--- src/rtl/rx_window_controller.sv ---
// Receive-window sequencer for the preamble detector: hold-off, listen, forward rx_len bits, flush.
// Optional `RX_BIT_TIMEOUT_EN aborts a reply whose inter-bit gap reaches BIT_GAP_MAX cycles.
module rx_window_controller #(
   parameter int BANK_WIDTH   = 2,
   parameter int LEN_WIDTH    = 10,
   parameter int TIMER_WIDTH  = 16,
   parameter int T1_MIN       = 64,
   parameter int T1_MAX       = 4096,
   parameter int FLUSH_CYCLES = 4,
   parameter int BIT_GAP_MAX  = 1024
) (
   input  logic                  clk,
   input  logic                  rst,
   input  logic                  tx_done,
   input  logic [LEN_WIDTH-1:0]  rx_len,
   output logic                  det_rst,
   output logic                  det_en,
   input  logic                  det_preamble,
   input  logic [BANK_WIDTH-1:0] det_bank,
   input  logic                  det_out_dat,
   input  logic                  det_out_vld,
   output logic                  rx_dat,
   output logic                  rx_vld,
   output logic                  rx_last,
   output logic [BANK_WIDTH-1:0] rx_bank,
   output logic                  rx_done,
   output logic                  rx_timeout,
   output logic                  busy
);

   typedef enum logic [2:0] {
      S_IDLE, S_HOLDOFF, S_LISTEN, S_RECEIVE, S_FLUSH
   } state_t;

   if (T1_MIN < 1 || T1_MAX <= T1_MIN || FLUSH_CYCLES < 3 || BIT_GAP_MAX < 1) begin : g_param_check
      $error("rx_window_controller: illegal parameter set");
   end

   state_t                 state_q, state_d;
   logic [TIMER_WIDTH-1:0] timer_q, timer_d;
   logic [LEN_WIDTH-1:0]   len_q, len_d;
   logic [LEN_WIDTH-1:0]   cnt_q, cnt_d;
   logic [LEN_WIDTH-1:0]   cnt_inc;
   logic                   bit_fire, done_fire, timeout_fire, bank_load;

   logic                  det_rst_q, det_rst_d, det_en_q, det_en_d;
   logic                  rx_dat_q, rx_dat_d, rx_vld_q, rx_vld_d, rx_last_q, rx_last_d;
   logic [BANK_WIDTH-1:0] rx_bank_q, rx_bank_d;
   logic                  rx_done_q, rx_done_d, rx_timeout_q, rx_timeout_d, busy_q, busy_d;

   assign cnt_inc = cnt_q + LEN_WIDTH'(1);

   always_ff @(posedge clk) begin
      if (rst) begin
         state_q      <= S_IDLE;
         timer_q      <= '0;
         len_q        <= '0;
         cnt_q        <= '0;
         det_rst_q    <= 1'b1;
         det_en_q     <= 1'b0;
         rx_dat_q     <= 1'b0;
         rx_vld_q     <= 1'b0;
         rx_last_q    <= 1'b0;
         rx_bank_q    <= '0;
         rx_done_q    <= 1'b0;
         rx_timeout_q <= 1'b0;
         busy_q       <= 1'b0;
      end else begin
         state_q      <= state_d;
         timer_q      <= timer_d;
         len_q        <= len_d;
         cnt_q        <= cnt_d;
         det_rst_q    <= det_rst_d;
         det_en_q     <= det_en_d;
         rx_dat_q     <= rx_dat_d;
         rx_vld_q     <= rx_vld_d;
         rx_last_q    <= rx_last_d;
         rx_bank_q    <= rx_bank_d;
         rx_done_q    <= rx_done_d;
         rx_timeout_q <= rx_timeout_d;
         busy_q       <= busy_d;
      end
   end

   // One timer serves three roles: tx_done-relative window, inter-bit gap, flush length.
   always_comb begin
      state_d      = state_q;
      timer_d      = timer_q;
      len_d        = len_q;
      cnt_d        = cnt_q;
      bit_fire     = 1'b0;
      done_fire    = 1'b0;
      timeout_fire = 1'b0;
      bank_load    = 1'b0;
      case (state_q)
         S_IDLE: begin
            if (tx_done && rx_len != '0) begin
               state_d = S_HOLDOFF;
               len_d   = rx_len;
               timer_d = '0;
            end
         end
         S_HOLDOFF: begin
            timer_d = timer_q + TIMER_WIDTH'(1);
            if (timer_q == TIMER_WIDTH'(T1_MIN - 1)) state_d = S_LISTEN;
         end
         S_LISTEN: begin
            timer_d = timer_q + TIMER_WIDTH'(1);
            if (det_preamble) begin
               state_d   = S_RECEIVE;
               bank_load = 1'b1;
               cnt_d     = '0;
               timer_d   = '0;
            end else if (timer_q == TIMER_WIDTH'(T1_MAX - 1)) begin
               state_d      = S_FLUSH;
               timeout_fire = 1'b1;
               timer_d      = '0;
            end
         end
         S_RECEIVE: begin
            if (det_out_vld) begin
               bit_fire = 1'b1;
               cnt_d    = cnt_inc;
               timer_d  = '0;
               if (cnt_inc == len_q) begin
                  done_fire = 1'b1;
                  state_d   = S_FLUSH;
               end
            end
`ifdef RX_BIT_TIMEOUT_EN
            else begin
               timer_d = timer_q + TIMER_WIDTH'(1);
               if (timer_q == TIMER_WIDTH'(BIT_GAP_MAX - 1)) begin
                  state_d      = S_FLUSH;
                  timeout_fire = 1'b1;
                  timer_d      = '0;
               end
            end
`else
`endif
         end
         S_FLUSH: begin
            timer_d = timer_q + TIMER_WIDTH'(1);
            if (timer_q == TIMER_WIDTH'(FLUSH_CYCLES - 1)) state_d = S_IDLE;
         end
         default: state_d = S_IDLE;
      endcase
   end

   always_comb begin
      det_en_d     = (state_d == S_LISTEN) || (state_d == S_RECEIVE);
      det_rst_d    = !det_en_d;
      busy_d       = (state_d != S_IDLE);
      rx_vld_d     = bit_fire;
      rx_dat_d     = bit_fire & det_out_dat;
      rx_last_d    = done_fire;
      rx_done_d    = done_fire;
      rx_timeout_d = timeout_fire;
      rx_bank_d    = bank_load ? det_bank : rx_bank_q;
   end

   assign det_rst    = det_rst_q;
   assign det_en     = det_en_q;
   assign rx_dat     = rx_dat_q;
   assign rx_vld     = rx_vld_q;
   assign rx_last    = rx_last_q;
   assign rx_bank    = rx_bank_q;
   assign rx_done    = rx_done_q;
   assign rx_timeout = rx_timeout_q;
   assign busy       = busy_q;

endmodule

--- config.mk ---
export PLATFORM = ihp-sg13g2
export DESIGN_NAME = rx_window_controller
export DESIGN_NICKNAME = d
export VERILOG_FILES = /design/src/rtl/rx_window_controller.sv
export SDC_FILE = /design/constraint.sdc
export NUM_CORES = 1
export LEC_CHECK = 0
export BUFFER_PORTS_ARGS = -buffer_cell sg13g2_buf_2
export CAP_MARGIN = 5
export CORE_MARGIN = 24
export CORE_UTILIZATION = 30
export CTS_CLUSTER_SIZE = 4
export DETAILED_ROUTE_END_ITERATION = 8
export GPL_TIMING_DRIVEN = 0
export PLACE_DENSITY_LB_ADDON = 0.05
export RECOVER_POWER = 100
export SETUP_SLACK_MARGIN = 0.02
export SYNTH_ARGS = -nofsm -noshare
export SYNTH_HDL_FRONTEND = slang
export SYNTH_SLANG_ARGS = --single-unit
--- constraint.sdc ---
create_clock -name clk -period 1.7 [get_ports clk]
set_input_delay 0.17 -clock clk [delete_from_list [all_inputs] [get_ports clk]]
set_output_delay 0.17 -clock clk [all_outputs]
set_load 0.01 [all_outputs]
After elaboration in Yosys (flattened, before gate mapping)
Index checks and enable logic that the tools add are counted.
- register bits: 48
- output and inout bits: 10
- logic and storage cells: 67
- $add $sub $neg: 2
- equal/unequal tests: 13
- multiplexer cells: 22
- bitwise gates (word level): 4
- reduce and logical (&&, ||, !) cells: 14
- operators by type and width (kind ; number):
    16-bit two-way mux ; 4
    16-bit case mux with 4 select lines ; 1
    3-bit two-way mux ; 7
    10-bit two-way mux ; 2
    10-bit case mux with 2 select lines ; 1
    16-bit by 1-bit adder with 16-bit output (second input constant) ; 1
    16-bit by 12-bit equality test with 1-bit output (second input constant) ; 1
    16-bit by 2-bit equality test with 1-bit output (second input constant) ; 1
    16-bit by 6-bit equality test with 1-bit output (second input constant) ; 1
    3-bit case mux with 5 select lines ; 1
    3-bit by 2-bit equality test with 1-bit output (second input constant) ; 4
    10-bit by 1-bit adder with 10-bit output (second input constant) ; 1
    10-bit equality test ; 1
    10-bit nonzero test ; 1
    1-bit two-way mux ; 6
    2-bit != test (second input constant) ; 3
    3-bit AND reduction ; 2
    3-bit OR reduction ; 2
    4-bit nonzero test ; 1
    3-bit by 1-bit equality test with 1-bit output (second input constant) ; 1
    3-bit equality test (second input constant) ; 1
    3-bit logical NOT ; 1
    1-bit inverter ; 3
    3-bit nonzero test ; 1
    other kinds (7) ; 7

Longest topological paths before layout
Gate-level depths: netlist of the first run.
- word-level depth: 8
- depth in mapped cells: 8

Least setup slack after synthesis of the first run
OpenSTA, ideal clock, no wires.
- kind: reg-to-reg
- start: register cnt_q[2]
- end: register state_q[0]
- setup time: 0.119 ns
- arrival time: 1.219 ns
- data required time: 1.581 ns
- slack: 0.362 ns
- cell stages (with the launch flop): 9
- path buffers: 1
- period minus slack after synthesis: 1.338 ns
- cell sequence: dfrbpq_1 > and4_1 > buf_1 > and4_1 > a22oi_1 > or2_1 > nor4_2 > nand3_1 > a21o_1
- cells in the longest elaborated chain, start to end: 5
- RTL lines (what ; RTL line ; source):
    from (decl) ; 42 ; logic [LEN_WIDTH-1:0] cnt_q, cnt_d;
    from (signal assigned) ; 72 ; cnt_q <= cnt_d;
    10-bit by 1-bit adder with 10-bit output ; 51 ; assign cnt_inc = cnt_q + LEN_WIDTH'(1);
    10-bit equality test ; 125 ; if (cnt_inc == len_q) begin
    3-bit two-way mux ; 125 ;
    3-bit two-way mux ; 121 ; if (det_out_vld) begin
    3-bit case mux with 5 select lines ; 95 ; case (state_q)
    to (signal assigned) ; 69 ; state_q <= state_d;
    to (decl) ; 39 ; state_t state_q, state_d;
Every way passes these cells.
A chain may end at the register's enable or synchronous reset.

Worst setup path in the final report of the first run
- start: register cnt_q[0]
- end: register state_q[2]
Same word-level chain as after synthesis.

==> flow_summary.ini, run 1 <==
[power]
power_frac_clock_pct = 20.9
comb_power_share_pct = 6.8
p_leak_nw = 651
power.switching_uw = 336
vdd_drop_max_v = 0.00250
intPower_mw = 1.77
netSwitchingFraction_pct = 16.0
power_frac_seq_pct = 72.3
power_density_nw_per_um2 = 369
total_power_mw = 2.11

[synth]
synth_seq_cells = 47
synth_top_area_share_pct = 47.0
yosysWarnings = 1
synth.avg_cell_area_um2 = 16.0
synth_cell_type_count = 37
ys_seq_area_share_pct = 47.0
synth_comb_area_leader = simple AND/OR/NAND/NOR gates
synth-compound-area-share_pct = 10.8
synth_xor_area_share_pct = 7.11
yosys-mux-area-fraction_pct = 2.96
synthTopCellsByArea = dfrbpq_1, nor2_1, a21oi_1
synth_cells = 307
yosys.area_share.simple_pct = 28.3
netlist_area_um2 = 4900
synth.largest_area_cell = dfrbpq_1

[floorplanning]
core-area_um2 = 15900
num_rows = 33
die_w_um = 176
tapCellCount = 0
ioPinCount = 28
start_util_pct = 30.8
design.die.area_um2 = 30900
die_y_um = 176

[setup_path]
critPathLaunchType = flop
crit_fanout = 8
critPathKind = reg2reg
crit_arrival_ns = 1.68
end_kind = flop
required_ns = 1.81

[sta]
grt_setup_unrepaired = no
setup_viol = 0
post-route-period-util_pct = 92.3
hold_ws_ns = 0.0854
drv_fanout = 0
timing.slew.headroom_pct = 87.4
skew_ns = 0.00610
period_minus_slack_ns = 1.57
fmax_mhz = 637
finalHoldViolations = 0
tightest_slew_ns = 0.317
maxSlewViolCount = 0

[clock_tree]
clk_latency_ns = 0.23
holdBufCountCts = 0
clk_pin_slew_worst_paths_ns = 0.05
cts_tree = built
numCtsBuffers = 9
clockBufferDepth = 2
htree_levels = 3
cts-root-buf = buf_4
cts.sinks = 47

[layout]
area_growth_pct = 16.5
drive_gt1_share_pct = 10.3
nets = 425
mostFrequentLayoutCells = dfrbpq_1, tiehi, nor2_1
n_antenna_cell = 0
final_cell_count_no_fill = 406

[route]
vias = 2283
dr.pass1.iters = 5
vias_per_cell = 5.62
ant_nets = 0
drt-initial-drc-count = 103
totalWireLength_um = 9450
route.detailed.drc = 0
wl_per_cell_um = 23.3

[placement]
io_buffers = 25
dp_hpwl_um = 7400
dp.cells = 389
gp_congestion = 0.517

[job]
max-cap-violations = 0

[global_routing]
gr-usage-metal2_pct = 9.46
grt.total_usage_pct = 4.35
grt_use_metal4_pct = 0
grt_max_degree = 9
grt_pass1_wl_um = 15100
antenna_found_initial = 0
grt_pass1_vias = 2337
gr-total-overflow = 0
busiest_layer = Metal2
grtUsagemetal3_pct = 8.03

[min_path]
hp-class = in2reg

[status]
status = completed
==> worst max-delay path: stages (launching register included) <==
cell and delay (ns):
dfrbpq_1 0.19, buf_2 0.12, and4_1 0.24, and4_1 0.19, a22oi_1 0.10, or2_1 0.13
nor4_2 0.20, buf_1 0.13, a21oi_1 0.06, nor2_1 0.07
==> metal layers <==
metal	wire length (um)	share of wire [%]
Metal5	0	0
Metal2	4450	47
Metal4	147	1.6
Metal3	4860	51
==> cell type report <==
cell class | count | area (um^2)
Buffer | 10 | 83.5
Clock buffer | 9 | 131
Clock inverter | 1 | 5.44
Fill cell | 1056 | 10200
Inverter | 13 | 72.6
Multi-Input combinational cell | 235 | 2420
Sequential cell | 47 | 2300
Tie cell | 47 | 341
Timing Repair Buffer | 44 | 352
==> cell families (layout without fill, tap and decap cells) <==
kind of cell,count (synthesis),count (layout)
DFF,47,47
xor gates and xnor gates,24,24
muxes,8,8
and+or+nand+nor,148,148
other,1,47
AOI/OAI and AO/OA,55,55
buffers and inverters,24,77
==> cell usage after synthesis, drive strengths merged <==
library cell,n
nor4,8
dfrbpq,47
nand2,23
nand3,21
or4,3
and2,12
and3,4
a21o,4
a22oi,7
a21oi,26
buf,11
xor2,12
nand4,8
inv,13
nor3,10
xnor2,12
nor2,36
and4,3
nand3b,3
nor2b,9
o21ai,18
or3,2
nand2b,3
or2,3
tiehi,1
mux2,8
==> metrics by stage <==
stage,TNS [ns],utilization [%],area [um^2],worst slack (ns)
floorplan,0,-,5240,0.362
global placement,-2.08,34.3,5460,-0.200
detailed placement,-1.86,34.8,5540,-0.221
CTS,0,35.8,5700,0.0299
global route,0,35.9,5710,0.0195
finish,0,35.9,5710,0.131
==> registers in the layout, summed over array words and instances, names as in the netlist <==
name	flops
det_en	1
rx_vld	1
cnt_q	10
timer_q	16
det_rst	1
rx_done	1
len_q	10
rx_dat	1
rx_bank	2
rx_timeout	1
state_q	2
busy	1
==> repair_timing <==
item	CTS	global route
hold endpoints to repair	0	0
endpoints found under the setup margin	9	15
resized for setup	0	6
setup buffers	3	5
pin swaps	1	3
==> final timing paths <==
path	from	to	slack, ns	cells past startpoint
max	cnt_q[0]	state_q[2]	0.13	9
min	det_out_dat	rx_dat	0.09	2
max reg2reg	cnt_q[0]	state_q[2]	0.13	9
min reg2reg	len_q[1]	len_q[1]	0.32	2
==> power by group through the flow <==
stage          Combinational (mW)  Clock (mW)  Sequential [mW]
4_1_cts                     0.141       0.467             1.52
2_1_floorplan              0.0943           0             1.54
6_report                    0.144       0.440             1.52
3_5_place_dp                0.139           0             1.54
5_1_grt                     0.163       0.511             1.52
3_3_place_gp                0.134           0             1.54
No activity file was read; power rests on OpenSTA's default activity.
==> inputs of run 2 (changes only) <==
- CORE_UTILIZATION: 30 -> 59
==> run 2 against run 1 <==
Effect of this change: total power decreased by 0.49%; sequential power hardly changed; register-to-register slack barely moved; critical endpoint is now timer_q[4]; count of clock-buffer cells in the layout unchanged; final cell count increased by 0.25%; hold slack improved by 0.00079 ns; sequential share of layout area decreased by 0.11 points; worst setup slack got worse by 0.011 ns; largest power group unchanged.
==> flow_summary.ini, run 2 (synthesized netlist as in run 1, its figures left out) <==
[layout]
drive_gt1_share_pct = 10.1
final_cell_count_no_fill = 407
area_growth_pct = 16.8
n_antenna_cell = 0
largest-register = timer_q
mostFrequentLayoutCells = dfrbpq_1, tiehi, buf_1
reg.largest.list = timer_q (16), cnt_q (10), len_q (10)
final_util_pct = 72.6
largest_reg_flops = 16
nets = 426

[clock_tree]
clk_latency_ns = 0.23
numCtsBuffers = 9
cts_tree = built
clk_pin_slew_worst_paths_ns = 0.04
clockBufferDepth = 2
htree_levels = 3
cts-root-buf = buf_4
cts.sinks = 47
holdBufCountCts = 0

[setup_path]
cp_slowest_cell = a21o_1
end_kind = flop
crit_arrival_ns = 1.69
critPathLaunchType = flop
critPathKind = reg2reg
reg2reg_slack_ns = 0.12
cpMostUsedCell = buf_1
crit_fanout = 8
required_ns = 1.81
max_stage_delay_ns = 0.20
crit_chain = buf_4 > buf_1 > nor2b_1 > o21ai_1 > o21ai_1 > nor2_2 > a21o_1 > buf_1 > buf_1 > nor2_1

[sta]
fmax_mhz = 633
setup_viol = 0
skew_ns = 0.00479
drv_fanout = 0
fin_tns_setup_ns = 0
grt_setup_unrepaired = no
timing.slew.headroom_pct = 88.1
post-route-period-util_pct = 92.9
finalHoldViolations = 0
period_minus_slack_ns = 1.58
fin_ws_ns = 0.120
tightest_slew_ns = 0.298
maxSlewViolCount = 0

[placement]
dp_hpwl_um = 6770
preCtsSetupSlack_ns = -0.140
dp.cells = 389
io_buffers = 25
gp_congestion = 0.537

[floorplanning]
design.die.area_um2 = 19400
die_w_um = 139
ioPinCount = 28
core-area_um2 = 7890
num_rows = 23
die_y_um = 139
tapCellCount = 0
start_util_pct = 62.2

[status]
status = completed

[global_routing]
antenna_found_initial = 0
grt_pass1_wl_um = 14100
grt_pass1_vias = 2357
grt_max_degree = 9
gr-total-overflow = 0
grt.total_usage_pct = 6.34

[route]
totalWireLength_um = 8630
wl_per_cell_um = 21.2
dr.pass1.iters = 4
vias_per_cell = 5.78
vias = 2353
drt-initial-drc-count = 136
ant_nets = 0
route.detailed.drc = 0

[power]
vdd_drop_max_v = 0.00460
p_leak_nw = 157
total_power_mw = 2.09
power_density_nw_per_um2 = 366

[job]
max-cap-violations = 0

[min_path]
hp-class = in2reg
[run 2: cell count changes in the layout (fill, tap and decap cells not counted), sizes merged]
cell  delta
buf      +1
[run 2: where the power goes]
group / internal [mW] / switching [mW] / total [mW]
logic: 0.0587 / 0.0825 / 0.141
clock network: 0.196 / 0.235 / 0.431
registers: 1.51 / 0.0102 / 1.52
[run 2: layout make-up]
type | instances | area [um^2]
multi-input combinational | 235 | 2430
timing repair buffer | 44 | 356
sequential | 47 | 2300
buffer | 11 | 88.9
inverter | 13 | 72.6
clock buffer | 9 | 131
fill | 382 | 2160
clock inverter | 1 | 5.44
tie | 47 | 341
[run 2: final timing paths]
path,start,endpoint,cells after the start
max,state_q[0],timer_q[4],10
min,det_out_dat,rx_dat,2
max reg2reg,state_q[0],timer_q[4],10
min reg2reg,len_q[2],len_q[2],2
[run 2: worst max-delay path, delay by kind of cell, from the launching register on]
kind / cells / cell delay, ns
AO/OA/AOI/OAI: 3 / 0.42
buffers and inverters: 4 / 0.51
AND/OR/NAND/NOR: 3 / 0.34
flip-flops: 1 / 0.18
[run 2: repair_timing]
action / CTS / global route
gates resized for setup: 0 / 4
endpoints found under the setup margin: 8 / 10
pin swaps: 1 / 3
setup buffers: 1 / 7
[run 2: per-stage QoR]
stage | instance area, um^2 | hold WS [ns]
global placement | 5460 | 0.299
finish | 5730 | 0.0862
floorplan | 5240 | 0.257
CTS | 5690 | 0.0776
detailed placement | 5540 | 0.310
global route | 5730 | 0.0676
[run 2: per-layer routing]
| layer | global-route usage [%] | wire length, um |
|---|---|---|
| Metal2 | 15.5 | 4310 |
| Metal3 | 10.4 | 4130 |
| Metal4 | 0 | 190 |
| Metal5 | 0 | 0 |
==> inputs of run 3 (changes only) <==
- clock period: 1.7 -> 1.5 ns (I/O delays scaled with it)
==> run 3 against run 2 <==
Effect of this change: highest routed layer unchanged; maximum frequency increased by 9.8%; utilization grew 3.1 points; register-to-register slack got worse by 0.06 ns; hold slack lost 0.020 ns; sequential power increased by 14%; critical path type unchanged.
==> flow_summary.ini, run 3 (synthesized netlist as in run 1, its figures left out) <==
[clock_tree]
holdBufCountCts = 0
numCtsBuffers = 9
clk_latency_ns = 0.23
cts-root-buf = buf_4
cts_tree = built
clk_pin_slew_worst_paths_ns = 0.05
cts.sinks = 47
clockBufferDepth = 2
htree_levels = 3

[route]
dr_wl_metal3_um = 4290
route.detailed.drc = 0
metal2Wirelength_um = 4550
vias_per_cell = 5.72
wl_per_cell_um = 21.3
dr.pass1.iters = 4
ant_nets = 0
drt-initial-drc-count = 175
wl_metal4_um = 364
vias = 2464
totalWireLength_um = 9200

[layout]
n_fill_cell = 368
n_antenna_cell = 0
drive_gt1_share_pct = 14.2
multi_input_area_um2 = 2430
largest_reg_flops = 16
area_growth_pct = 21.8
seqCellArea_um2 = 2320
reg.largest.list = timer_q (16), cnt_q (10), len_q (10)
nets = 450
mostFrequentLayoutCells = buf_1, tiehi, dfrbpq_1
layout_commonest_cell = buf_1
largest-register = timer_q
final_area_um2 = 5970

[global_routing]
grt_max_degree = 9
grt_pass1_vias = 2408
antenna_found_initial = 0
gr-total-overflow = 0
grt.total_usage_pct = 6.50
grt_pass1_wl_um = 14500

[sta]
fin_tns_setup_ns = 0
post-route-period-util_pct = 96.0
maxSlewViolCount = 0
setup_viol = 0
grt_setup_unrepaired = yes
drv_fanout = 0
period_minus_slack_ns = 1.44
fmax_mhz = 695
tightest_slew_ns = 0.294
hold_ws_ns = 0.0665
timing.slew.headroom_pct = 88.3
finalHoldViolations = 0
skew_ns = 0.00395

[floorplanning]
design.die.area_um2 = 19400
tapCellCount = 0
ioPinCount = 28
die_w_um = 139
core-area_um2 = 7890
start_util_pct = 62.2
num_rows = 23
die_y_um = 139

[min_path]
hp-class = in2reg
min-delay-start = det_out_dat

[setup_path]
required_ns = 1.61
critPathKind = reg2reg
end_kind = flop
crit_start = timer_q[3]
reg2reg_from = timer_q[3]
critPathLaunchType = flop
crit_arrival_ns = 1.55
crit_fanout = 6

[power]
vdd_drop_max_v = 0.00490
p_leak_nw = 146
power_density_nw_per_um2 = 399

[placement]
dpl_cell_area_um2 = 5540
dp_hpwl_um = 6770
io_buffers = 25
gp_congestion = 0.537

[status]
status = completed

[job]
max-cap-violations = 0
-- run 3: changes by cell type in the layout (fill, tap and decap cells not counted), sizes merged --
cell  delta
buf     +24
-- run 3: critical path, cell delays in order (launching register included) --
cell and delay, ns:
dfrbpq_1 0.25, nand4_1 0.12, buf_2 0.11, nor4_2 0.22
buf_1 0.14, a21oi_1 0.07, a21oi_1 0.08, and3_1 0.14
a21oi_2 0.07, a21o_1 0.12
-- run 3: final timing paths --
check        endpoint  slack, ns  cells past startpoint
max              busy       0.06                      9
max reg2reg      busy       0.06                      9
min reg2reg  len_q[2]       0.31                      2
min            rx_dat       0.07                      2
-- run 3: stage by stage --
step	power (mW)	util, %	setup slack [ns]	std cells
floorplan	1.85	-	0.162	353
global placement	1.89	69.3	-0.160	378
detailed placement	1.90	70.3	-0.320	389
CTS	2.39	73.2	0.0207	409
global route	2.46	75.7	-0.0313	431
finish	2.38	75.7	0.0607	431
-- run 3: timing repair --
item	4_1_cts	5_1_grt
setup buffers	11	22
resized for setup	6	21
hold endpoints to repair	0	0
pin swaps	8	20
setup endpoints to repair	19	29
gates cloned	0	0
-- run 3: area by class of cell --
class	instances	share of cell area (%)
inverters	13	1.25
plain buffers	10	1.43
clock inverters	1	0.0911
clock buffers	9	2.19
repair buffers	69	9.78
tie cells	47	5.71
flip-flops and latches	47	38.8
multi-input cells	235	40.8
-- run 3: where the power goes --
part | internal (mW) | switching [mW]
clock | 0.223 | 0.263
combinational | 0.0732 | 0.0967
sequential | 1.72 | 0.0116
total | 2.01 | 0.372
-- run 3: per-layer routing --
metal / vias to the layer above / track usage [%] / share of wire [%]
Metal4: 0 / 0 / 4.0
Metal1: 1303 / - / -
Metal2: 1091 / 15.9 / 49
Metal5: - / 0 / 0
Metal3: 70 / 10.7 / 47
